### config.mk
export PLATFORM = asap7
export DESIGN_NAME = pieo_pre_enq_default
export DESIGN_NICKNAME = d
export VERILOG_FILES = /design/src/rtl/pieo_pre_enq_default.sv
export SDC_FILE = /design/constraint.sdc
export NUM_CORES = 1
export LEC_CHECK = 0
export ABC_CLOCK_PERIOD_IN_PS = 210
export BUFFER_PORTS_ARGS = -buffer_cell BUFx3_ASAP7_75t_R
export CORE_MARGIN = 3
export CORE_UTILIZATION = 51
export CORNER = BC
export CTS_CLUSTER_SIZE = 25
export DETAILED_ROUTE_END_ITERATION = 8
export PLACE_DENSITY = 0.8
export SLEW_MARGIN = 10
export SYNTH_ARGS = -nofsm -noshare
export SYNTH_HDL_FRONTEND = slang
export SYNTH_SLANG_ARGS = --single-unit
### constraint.sdc
# times in ps, capacitances in fF
create_clock -name clk -period 210 [get_ports clk]
set_clock_uncertainty 5 [all_clocks]
set_input_delay 10.5 -clock clk [delete_from_list [all_inputs] [get_ports clk]]
set_output_delay 10.5 -clock clk [all_outputs]
set_load 0.5 [all_outputs]
### src/rtl/pieo_pre_enq_default.sv
// Enqueue side of the PIEO scheduler: tracks per-FIFO lifecycle, round-robin picks
// a backlogged FIFO that has no entry in the PIEO, and issues {time, rank, id}.
module pieo_pre_enq_default #(
    parameter int NUM_QUEUES = 3,
    parameter int ID_LOG     = $clog2(NUM_QUEUES),
    parameter int RANK_LOG   = 1,
    parameter int TIME_LOG   = 1,
    localparam int ELEM_W    = ID_LOG + RANK_LOG + TIME_LOG
) (
    input  logic                           clk,
    input  logic                           rst,
    input  logic                           en_in,
    input  logic [NUM_QUEUES-1:0]          fifo_tvalid,
    input  logic [NUM_QUEUES*RANK_LOG-1:0] queue_rank,
    input  logic                           pieo_ready,
    input  logic                           pieo_full,
    output logic                           pieo_enq_trigger,
    output logic [ELEM_W-1:0]              pieo_enq_element,
    input  logic                           pieo_deq_valid,
    input  logic [ELEM_W-1:0]              pieo_deq_element,
    input  logic [NUM_QUEUES-1:0]          pe_tlast,
    input  logic [ID_LOG-1:0]              deq_sel,
    input  logic                           deq_en,
    output logic                           fifos_not_enq_flag
);

    localparam logic [1:0] QS_FREE    = 2'd0;
    localparam logic [1:0] QS_LISTED  = 2'd1;
    localparam logic [1:0] QS_SERVING = 2'd2;

    localparam logic [0:0] ST_IDLE = 1'b0;
    localparam logic [0:0] ST_WAIT = 1'b1;

    logic [NUM_QUEUES-1:0][1:0] qs_q, qs_d;
    logic [0:0]                 state_q, state_d;
    logic [ID_LOG-1:0]          rr_ptr_q, rr_ptr_d;
    logic                       trig_q, trig_d;
    logic [ELEM_W-1:0]          elem_q, elem_d;

    logic [NUM_QUEUES-1:0] eligible;
    logic                  found;
    logic [ID_LOG-1:0]     win;
    logic [RANK_LOG-1:0]   win_rank;
    logic                  fire;
    logic [ID_LOG-1:0]     deq_id;
    logic                  deq_invalid;

    assign deq_id      = pieo_deq_element[ID_LOG-1:0];
    assign deq_invalid = &pieo_deq_element;

    always_comb begin
        eligible = '0;
        for (int q = 0; q < NUM_QUEUES; q++) begin
            eligible[q] = (qs_q[q] == QS_FREE) && fifo_tvalid[q];
        end
    end

    // Two passes give cyclic priority: first the ids at or after rr_ptr, then the wrap.
    always_comb begin
        found    = 1'b0;
        win      = '0;
        win_rank = '0;
        for (int q = 0; q < NUM_QUEUES; q++) begin
            if (!found && eligible[q] && (ID_LOG'(q) >= rr_ptr_q)) begin
                found    = 1'b1;
                win      = ID_LOG'(q);
                win_rank = queue_rank[q*RANK_LOG +: RANK_LOG];
            end
        end
        for (int q = 0; q < NUM_QUEUES; q++) begin
            if (!found && eligible[q]) begin
                found    = 1'b1;
                win      = ID_LOG'(q);
                win_rank = queue_rank[q*RANK_LOG +: RANK_LOG];
            end
        end
    end

    assign fire = (state_q == ST_IDLE) && found && en_in && pieo_ready && !pieo_full;

    always_comb begin
        state_d  = state_q;
        rr_ptr_d = rr_ptr_q;
        trig_d   = 1'b0;
        elem_d   = elem_q;
        if (state_q == ST_IDLE) begin
            if (fire) begin
                state_d  = ST_WAIT;
                trig_d   = 1'b1;
                elem_d   = {{TIME_LOG{1'b0}}, win_rank, win};
                rr_ptr_d = (win == ID_LOG'(NUM_QUEUES - 1)) ? '0 : win + ID_LOG'(1);
            end
        end else begin
            if (pieo_ready) begin
                state_d = ST_IDLE;
            end
        end
    end

    // An enqueue only ever targets a FREE queue, so it never collides with the
    // snoop-driven transitions of LISTED or SERVING queues.
    always_comb begin
        qs_d = qs_q;
        for (int q = 0; q < NUM_QUEUES; q++) begin
            case (qs_q[q])
                QS_FREE: begin
                    if (fire && (win == ID_LOG'(q))) qs_d[q] = QS_LISTED;
                end
                QS_LISTED: begin
                    if (pieo_deq_valid && (deq_id == ID_LOG'(q))) begin
                        qs_d[q] = (!deq_invalid && fifo_tvalid[q]) ? QS_SERVING : QS_FREE;
                    end
                end
                QS_SERVING: begin
                    if (deq_en && (deq_sel == ID_LOG'(q)) && pe_tlast[q]) qs_d[q] = QS_FREE;
                end
                default: qs_d[q] = QS_FREE;
            endcase
        end
    end

    always_ff @(posedge clk) begin
        if (rst) begin
            qs_q     <= '0;
            state_q  <= ST_IDLE;
            rr_ptr_q <= '0;
            trig_q   <= 1'b0;
            elem_q   <= '0;
        end else begin
            qs_q     <= qs_d;
            state_q  <= state_d;
            rr_ptr_q <= rr_ptr_d;
            trig_q   <= trig_d;
            elem_q   <= elem_d;
        end
    end

    assign pieo_enq_trigger   = trig_q;
    assign pieo_enq_element   = elem_q;
    assign fifos_not_enq_flag = (|eligible) || (state_q == ST_WAIT);

endmodule
==> results of run 1 <==
-- layout make-up --
cell class / instances / area [sq um] / area share [%]
Clock buffer: 4 / 0.335 / 2.25
Tie cell: 1 / 0.0437 / 0.294
Inverter: 19 / 0.831 / 5.58
Sequential cell: 12 / 3.50 / 23.5
Timing Repair Buffer: 32 / 2.74 / 18.4
Multi-Input combinational cell: 59 / 6.50 / 43.7
Tap cell: 32 / 0.933 / 6.27
-- cell usage in the layout (no fill, tap or decap), types with 3 or more instances in the layout --
master and n:
BUFx3 28, INVx1 19, DFFHQNx1 12, NAND2x1 8, BUFx2 7, AOI21x1 6, AND4x1 5, OA21x2 5
OR3x1 4, AND3x1 3, OAI21x1 3, AOI211x1 3, AO21x1 3
-- sequential cells by signal, summed over array words and instances (netlist names) --
name	flops
qs_q	6
pieo_enq_element	2
rr_ptr_q	2
pieo_enq_trigger	1
state_q	1
-- power by group --
group	leakage (nW)	switching [mW]	internal (mW)	total [mW]
Clock	0.217	0.0293	0.0306	0.0600
Combinational	7.04	0.0194	0.0233	0.0428
Sequential	1.97	0.00168	0.0889	0.0906
Total	9.23	0.0505	0.143	0.193
-- logic make-up (layout without fill, tap and decap cells) --
logic type,count (synthesis),in the layout,synth area share (%)
AND/OR/NAND/NOR,34,34,29.7
AO/OA/AOI/OAI,25,25,27.4
buffers and inverters,24,55,11.8
flip-flops,12,12,30.7
other,1,1,0.384
-- repair_timing --
item / CTS / global route
hold buffers: 4 / 0
hold endpoints to repair: 10 / 0
setup buffers: 0 / 0
-- worst reg2reg max path, delay by kind of cell, from the launching register on --
family          cells  stage delay [ps]
simple gates        2               65
flops               1               49
compound gates      3               47
-- per-stage QoR --
step | power, mW | hold WS [ps]
after floorplan | 0.118 | 13.8
after global placement | 0.135 | 24.6
after detailed placement | 0.135 | 24.9
after CTS | 0.194 | 1.14
after global routing | 0.199 | 1.71
final | 0.193 | 1.84
-- worst paths after layout --
path | slack [ps] | depth (start not counted) | startpoint | endpoint
worst max-delay path | 33 | 3 | qs_q[3] | fifos_not_enq_flag
worst min-delay path | 2 | 4 | pe_tlast[2] | qs_q[4]
worst max register to register | 35 | 5 | qs_q[1] | qs_q[0]
worst min register to register | 39 | 1 | qs_q[0] | qs_q[0]
-- metal layers --
metal,GRT usage (%),routed length (um),share of wire (%),vias to the layer above
M6,0,0,0,0
M4,1.89,25,9.2,25
M3,5.34,114,42,41
M5,3.05,52,19,0
M7,0,0,0,-
M2,4.64,79,29,480
M1,-,-,-,392
==> impl_results.md, run 1 <==
* Total GRT Usage at 2.98%
* Fillers at 123
* CP max FO at 5
* Worst Hold Class: input pin to register
* Post-synth cell types at 28
* Vias in the first global route at 957
* Clk slew on worst S/H paths at 16 ps
* Top Ports at 28
* Fin area at 14.9 sq um
* Synth top cells by count: 19 x INVx1, 12 x DFFHQNx1, 8 x NAND2x1
* CP delay by family, top: flip-flops
* P per Cell Area at 13000 mW/mm^2
* Largest area contributor in the netlist: DFFHQNx1
* Post-CTS Resized at 0
* Fin Setup TNS at 0 ps
* Largest cells by area after synthesis: DFFHQNx1 31%, INVx1 7.3%, AOI21x1 6.1%, NAND2x1 6.1%, AOI211x1 4.6%
* Die Ht at 10.7 um
* Status: finished clean
* Relative slew margins at 82.4%
* Setup violations, final at 0
* Mapped Area at 11.4 sq um
* Leak at 9.23 nW
* Worst EP required at 195 ps
* Cell Area, Placed at 14.3 sq um
* Clock latency on the worst-skew pair at 31 ps
* DRT iter0 DRCs at 11
* Crit path cell chain: AO33x2 > OR3x4 > BUFx3
* Row count at 16
* Crit path DAT at 162 ps
* Worst vdd ir at 0.00512 V
* Syn Area/Cell at 0.119 sq um
* Share of cells above drive strength 1 at 37.8%
* First-pass GRT wire length at 425 um
* First-pass iteration count of the detailed router at 3
* Synth Flop Type: DFFHQNx1
* RSZ-0062 raised after global routing: false
* Pre-CTS WS at 36.8 ps
* Total Wirelength at 271 um
* ANT nets after route at 0
* CP max stage cell: DFFHQNx1
* Starting density of the core at 56.1%
* Final std cells w/o fill at 159
* Post-DR vias/cell at 5.90
* Post-layout util at 73.3%
* CP Buf/Inv Count at 1
* Clk sinks at 12
* Count leader, synth: INVx1
* CTS root buffer: BUFx2
* Kind of critical path: register to primary output
* Max cap viols at 0
* Placed insts at 151
* Area Growth Syn to Fin at 30.7%
* Die ar. at 115 sq um
* Syn Inst Count at 96
* Final worst setup slack at 32.7 ps
* H-tree depth at 1
* CTS tree: built
* Share of flip-flops with an asynchronous set or reset at 0%
* Gp weighted congestion at 0.482
* Core area at 20.3 sq um
* Clock buffer depth at 2
* HPWL Detailed at 238 um
* Slowest stage delay, CP at 47 ps
* Syn. warnings at 1
* Antenna diode count at 0
* Routed vias at 938
* Gr ovfl total at 0
* Number of CTS-inserted buffers at 3
* Worst slew pin tran at 56.5 ps
* Post-synth net total at 118
* Synth Register Bits at 12
* CP startpoint kind: register
* Post-synthesis sequential area ratio at 30.7%
* Width of the die at 10.7 um
* Endpoint type of the worst setup path: primary output
* Tcrit/Tclk final at 84.4%
* Synth top area share at 30.7%
* I/O Buffers at 26
* Largest net degree at the start of global routing at 15
* Fin. max-slew vios at 0
* Fin crit period at 177 ps
* WL/cell at 1.70 um
* Residual DRC count at 0
* Fmax at 5640 MHz
* # nets final at 150
* Final hold violation count at 0
(Power assumes the default switching activity.)
==> run 2, diff against run 1 <==
--- a/config.mk
+++ b/config.mk
@@ -5,7 +5,7 @@
 export SDC_FILE = /design/constraint.sdc
 export NUM_CORES = 1
 export LEC_CHECK = 0
-export ABC_CLOCK_PERIOD_IN_PS = 210
+export ABC_CLOCK_PERIOD_IN_PS = 170
 export BUFFER_PORTS_ARGS = -buffer_cell BUFx3_ASAP7_75t_R
 export CORE_MARGIN = 3
 export CORE_UTILIZATION = 51
==> constraint.sdc (replaced) <==
# times in ps, capacitances in fF
create_clock -name clk -period 170 [get_ports clk]
set_clock_uncertainty 5 [all_clocks]
set_input_delay 8.5 -clock clk [delete_from_list [all_inputs] [get_ports clk]]
set_output_delay 8.5 -clock clk [all_outputs]
set_load 0.5 [all_outputs]
==> run 2 against run 1 <==
Net effect: the flow now finishes with violations (setup timing); clock power increased by 23%; die area unchanged; utilization rose by 6.8 points; combinational power increased by 47%; register-to-register slack worse by 36 ps; critical endpoint is now qs_q[0].
==> impl_results.md, run 2 (same netlist as run 1, synthesis figures left out) <==
* Area Growth Syn to Fin at 42.9%
* Pre-CTS WS at 0.478 ps (-36.3 ps)
* Residual DRC count at 0 (unchanged)
* Tcrit/Tclk final at 101%
* ANT nets after route at 0 (unchanged)
* CTS root buffer: BUFx2
* Most frequent cells in the layout: 38 x BUFx3, 19 x INVx1, 12 x DFFHQNx1
* WL/cell at 1.78 um (+4.5%)
* Setup crit start: qs_q[4]
* Part of the power in registers at 45.0% (-1.9 points)
* Row count at 16 (unchanged)
* Flip-flop count of the largest register after layout at 6 (unchanged)
* Area of the multi-input gates at 6.50 sq um (unchanged)
* M3 routed WL at 154 um (+35%)
* Routed vias at 1062 (+13%)
* CP max FO at 3 (-2)
* Fin crit period at 171 ps
* Clk sinks at 12 (unchanged)
* I/O Buffers at 26 (unchanged)
* Power Internal at 183 uW (+28%)
* Worst slew pin tran at 38.2 ps (-18.2 ps)
* P per Cell Area at 15300 mW/mm^2 (+17%)
* FF/Latch Area at 3.50 sq um (unchanged)
* Fmax at 5840 MHz
* CP startpoint kind: register
* Fin. max-slew vios at 0 (unchanged)
* Width of the die at 10.7 um (unchanged)
* Kind of critical path: register to register
* Pwr Total at 248 uW (+28%)
* Slowest stage delay, CP at 40 ps (-6 ps)
* Uppermost routed layer: M5
* Clock buffer depth at 2 (unchanged)
* Commonest non-fill, non-tap cell in the layout: BUFx3
* Die ar. at 115 sq um (unchanged)
* HPWL Detailed at 248 um (+4.6%)
* Reg2reg end: qs_q[0]
* Internal reg-to-reg setup slack at -1 ps (-36 ps)
* Total Wirelength at 310 um (+14%)
* Status: finished with violations
* Gp weighted congestion at 0.480 (-0.37%)
* Fillers at 97 (-21%)
* Endpoint type of the worst setup path: register
* Wl on M2 at 77 um (-2.5%)
* Crit path cell chain: BUFx3 > AND3x1 > AO21x1 > AOI221x1 > OR3x2 > AOI211x1
* WL M4 at 32 um (+28%)
* Top Ports at 28 (unchanged)
* Antenna diode count at 0 (unchanged)
* Clock latency on the worst-skew pair at 30 ps (about the same)
* CP max stage cell: DFFHQNx1
* First-pass GRT wire length at 470 um (+11%)
* Crit path DAT at 186 ps (+24 ps)
* Number of CTS-inserted buffers at 3 (unchanged)
* Final worst setup slack at -1.24 ps (-33.9 ps)
* CTS tree: built
* Post-DR vias/cell at 6.10 (+3.5%)
* Switch Pwr at 65.1 uW (+29%)
* Share of cells above drive strength 1 at 44.4% (+6.6 points)
* First-pass iteration count of the detailed router at 2 (-1)
* Top reg by flops: qs_q
* RSZ-0062 raised after global routing: true
* Largest net degree at the start of global routing at 11 (-4)
* Clock group share of total power at 29.7% (-1.3 points)
* Cells on worst reg2reg path at 6 (+1)
* Die Ht at 10.7 um (unchanged)
* Worst R2R Start: qs_q[4]
* Starting density of the core at 56.1% (unchanged)
* Combinational power share at 25.3% (+3.2 points)
* Vias in the first global route at 1047 (+9.4%)
* Worst vdd ir at 0.00679 V (+33%)
* DRT iter0 DRCs at 7 (-4)
* Switching Share at 26.2% (+0.11 points)
* Failing checks: setup timing
* Final hold violation count at 0 (unchanged)
* # nets final at 165 (+10%)
* Leak at 11.1 nW (+20%)
* Worst Hold Class: input pin to register
* Max cap viols at 0 (unchanged)
* H-tree depth at 1 (unchanged)
* Relative slew margins at 88.1% (+5.7 points)
* Setup violations, final at 1 (+1)
* Core area at 20.3 sq um (unchanged)
* Worst EP required at 185 ps (-10 ps)
* Gr ovfl total at 0 (unchanged)
* Total GRT Usage at 3.33% (+0.35 points)
* CP Capture Point: qs_q[0]
* Clk slew on worst S/H paths at 17 ps (about the same)
run 2: cell types whose count changed in the layout (fill, tap and decap cells not counted), sizes merged:
cell and change:
BUF +15
run 2: per-layer routing:
metal	vias up	track usage [%]
M1	422	-
M2	530	4.93
M3	85	6.63
M4	25	1.92
M5	0	3.02
M6	0	0
M7	-	0
run 2: what timing repair did:
item,4_1_cts,5_1_grt
setup buffers,4,3
gates resized for setup,1,0
pin swaps,2,4
hold buffers,7,0
hold endpoints to repair,10,0
endpoints found under the setup margin,1,5
run 2: worst min path at each step:
stage,startpoint,to,cells after the start
2_1_floorplan,rst,qs_q[1],2
3_3_place_gp,rst,pieo_enq_element[1],2
3_5_place_dp,rst,pieo_enq_element[1],2
4_1_cts,queue_rank[1],pieo_enq_element[2],3
5_1_grt,queue_rank[1],pieo_enq_element[2],3
6_report,queue_rank[1],pieo_enq_element[2],3
run 2: power by group through the flow:
| stage | combinational (mW) | sequential (mW) | clock (mW) |
|---|---|---|---|
| after floorplan | 0.0300 | 0.116 | 0 |
| after global placement | 0.0522 | 0.116 | 0 |
| after detailed placement | 0.0530 | 0.116 | 0 |
| after CTS | 0.0597 | 0.112 | 0.0752 |
| after global routing | 0.0652 | 0.112 | 0.0777 |
| final | 0.0628 | 0.112 | 0.0738 |
run 2: critical path: cells and delay by family, from the launching register on:
family / cells / cell delay [ps]
AO/OA/AOI/OAI: 3 / 47
buffers and inverters: 1 / 17
flip-flops: 1 / 40
AND/OR/NAND/NOR: 2 / 51
run 2: per-stage QoR:
| step | util [%] | TNS, ps | instance area, sq um | instances | hold slack (ps) |
|---|---|---|---|---|---|
| floorplan | - | 0 | 11.4 | 96 | 11.8 |
| global placement | 72.4 | 0 | 14.7 | 156 | 22.4 |
| detailed placement | 72.4 | 0 | 14.7 | 156 | 22.5 |
| CTS | 78.9 | -1.75 | 16.0 | 171 | 0.742 |
| global route | 80.2 | -6.77 | 16.3 | 174 | 1.05 |
| finish | 80.2 | -1.24 | 16.3 | 174 | 1.41 |
run 2: final cells by class:
cell class	instances	share of cell area (%)
tie	1	0.269
tap	32	5.73
timing repair buffer	47	25.4
multi-input combinational	59	40.0
inverter	19	5.11
clock buffer	4	2.06
sequential	12	21.5
==> run 3, diff against run 2 <==
--- a/config.mk
+++ b/config.mk
@@ -8,11 +8,12 @@
 export ABC_CLOCK_PERIOD_IN_PS = 170
 export BUFFER_PORTS_ARGS = -buffer_cell BUFx3_ASAP7_75t_R
 export CORE_MARGIN = 3
-export CORE_UTILIZATION = 51
+export CORE_UTILIZATION = 53
 export CORNER = BC
+export CTS_BUF_LIST = BUFx4_ASAP7_75t_R BUFx8_ASAP7_75t_R
 export CTS_CLUSTER_SIZE = 25
 export DETAILED_ROUTE_END_ITERATION = 8
-export PLACE_DENSITY = 0.8
+export PLACE_DENSITY = 0.83
 export SLEW_MARGIN = 10
 export SYNTH_ARGS = -nofsm -noshare
 export SYNTH_HDL_FRONTEND = slang
==> run 3 against run 2 <==
Net effect: the flow still finishes with violations (setup timing); combinational power increased by 3.7%; sequential share of layout area decreased by 0.64 points; critical path depth increased by 1; clock-buffer cell count unchanged; non-clock buffer count increased by 3; clock power increased by 46%; utilization increased by 4.4 points; sequential power about the same; register-to-register slack about the same; largest power group unchanged.
==> impl_results.md, run 3 (same netlist as run 1, synthesis figures left out) <==
* Total Wirelength at 351 um (+13%)
* P per Cell Area at 17000 mW/mm^2 (+11%)
* Worst R2R Start: qs_q[4]
* ANT nets after route at 0 (unchanged)
* Routed vias at 1065 (+0.28%)
* Kind of critical path: register to register
* Worst Hold Slack at 3.52 ps (+2.12 ps)
* Status: finished with violations
* Fin. max-slew vios at 0 (unchanged)
* Slowest stage delay, CP at 43 ps (+2 ps)
* Hold path start: queue_rank[0]
* Internal reg-to-reg setup slack at -3 ps (about the same)
* Top cell by count, worst path: BUFx3
* CP startpoint kind: register
* Pre-CTS WS at 4.65 ps (+4.17 ps)
* Gp weighted congestion at 0.489 (+1.9%)
* Area Growth Syn to Fin at 47.2%
* Largest net degree at the start of global routing at 15 (+4)
* HPWL Detailed at 248 um (-0.20%)
* Core area at 19.8 sq um (-2.3%)
* H-tree depth at 1 (unchanged)
* WP depth at 7 (+1)
* Most frequent cells in the layout: 38 x BUFx3, 19 x INVx1, 12 x DFFHQNx1
* Final hold violation count at 0 (unchanged)
* Fmax at 5790 MHz (-0.77%)
* CP delay by family, top: compound AO/OA/AOI/OAI gates
* Placed insts at 156 (unchanged)
* Crit path DAT at 202 ps (+16 ps)
* Gr ovfl total at 0 (unchanged)
* Worst Hold Class: input pin to register
* Starting density of the core at 57.4% (+1.3 points)
* Fin crit period at 173 ps (+1.34 ps)
* Wl on M2 at 93 um (+21%)
* Fillers at 84 (-13%)
* Max cap viols at 0 (unchanged)
* CP max stage cell: DFFHQNx1
* CTS root buffer: BUFx4
* Top reg by flops: qs_q
* Flip-flop count of the largest register after layout at 6 (unchanged)
* Width of the die at 10.6 um (-0.84%)
* Clock buffer depth at 2 (unchanged)
* I/O Buffers at 26 (unchanged)
* WL M4 at 39 um (+22%)
* Final std cells w/o fill at 177 (+1.7%)
* Final worst setup slack at -2.57 ps (-1.34 ps)
* Clock latency on the worst-skew pair at 37 ps (+7 ps)
* WL/cell at 1.98 um (+11%)
* Worst EP required at 200 ps (+15 ps)
* Cells on worst reg2reg path at 7 (+1)
* M3 routed WL at 170 um (+10%)
* Clk sinks at 12 (unchanged)
* Setup violations, final at 3 (+2)
* Post-DR vias/cell at 6.02 (-1.4%)
* Leak at 11.5 nW (+3.2%)
* Residual DRC count at 0 (unchanged)
* Number of CTS-inserted buffers at 3 (unchanged)
* Clk slew on worst S/H paths at 14 ps (-4 ps)
* Row count at 16 (unchanged)
* Endpoint type of the worst setup path: register
* Tcrit/Tclk final at 102% (+0.79 points)
* Top Ports at 28 (unchanged)
* First-pass GRT wire length at 523 um (+11%)
* Die ar. at 113 sq um (-1.7%)
* Reg2reg end: pieo_enq_element[2]
* CTS tree: built
* Antenna diode count at 0 (unchanged)
* Crit path cell chain: BUFx3 > AND3x1 > AO21x1 > AOI221x1 > BUFx3 > AO221x1 > OA21x2
* Vias in the first global route at 1105 (+5.5%)
* Commonest non-fill, non-tap cell in the layout: BUFx3
* Die Ht at 10.6 um (-0.84%)
* # nets final at 168 (+1.8%)
* Total GRT Usage at 3.74% (+0.41 points)
* Setup crit start: qs_q[4]
* CP max FO at 3 (unchanged)
* RSZ-0062 raised after global routing: true
* CP Capture Point: pieo_enq_element[2]
* Worst slew pin tran at 39.5 ps (+1.27 ps)
* Failing checks: setup timing
* Relative slew margins at 87.7% (-0.40 points)
* Pwr Total at 285 uW (+15%)
* DRT iter0 DRCs at 27 (+20)
* Worst vdd ir at 0.00831 V (+22%)
* CP Buf/Inv Count at 2 (+1)
* Share of cells above drive strength 1 at 46.2% (+1.8 points)
* First-pass iteration count of the detailed router at 2 (unchanged)
[run 3: how the worst min path moves through the flow]
stage                     depth (start not counted)  slack (ps)             endpoint
final                                             4           4  pieo_enq_element[2]
after floorplan                                   2          12              qs_q[1]
after global placement                            2          22  pieo_enq_element[1]
after detailed placement                          2          23  pieo_enq_element[1]
after global routing                              4           4  pieo_enq_element[2]
after CTS                                         4           4  pieo_enq_element[2]
[run 3: layout make-up]
| type | count | area [sq um] | area share [%] |
|---|---|---|---|
| Multi-Input combinational cell | 59 | 6.63 | 39.6 |
| Timing Repair Buffer | 50 | 4.34 | 25.9 |
| Sequential cell | 12 | 3.50 | 20.9 |
| Tap cell | 32 | 0.933 | 5.57 |
| Inverter | 19 | 0.831 | 4.96 |
| Clock buffer | 4 | 0.481 | 2.87 |
| Tie cell | 1 | 0.0437 | 0.261 |
[run 3: timing repair]
action | CTS | global route
hold endpoints to repair | 11 | 0
pin swaps | 4 | 4
resized for setup | 1 | 1
endpoints found under the setup margin | 1 | 7
setup buffers | 7 | 1
hold buffers | 10 | 0
gates cloned | 0 | 0
[run 3: per-stage QoR]
step | utilization [%] | cell area (sq um) | setup TNS, ps
after floorplan | - | 11.4 | 0
after global placement | 74.4 | 14.8 | 0
after detailed placement | 74.4 | 14.8 | 0
after CTS | 84.2 | 16.7 | -0.780
after global routing | 84.6 | 16.8 | -13.1
final | 84.6 | 16.8 | -5.24
[run 3: per-layer routing]
metal  vias up  global-route usage, %  share of wire [%]
M5           0                   3.05                 14
M4          26                   2.14                 11
M6           0                      0                  0
M2         535                   5.74                 26
M1         427                      -                  -
M7           -                      0                  0
M3          77                   7.50                 48
[run 3: tightest hold or removal path, cell delays in order]
cell and delay (ps):
BUFx3 10, AND4x1 9, AO221x1 14, OA21x2 16
[run 3: power by group]
| part | switching, mW | internal [mW] |
|---|---|---|
| combinational | 0.0282 | 0.0369 |
| clock | 0.0393 | 0.0684 |
| sequential | 0.00175 | 0.110 |
| total | 0.0692 | 0.215 |
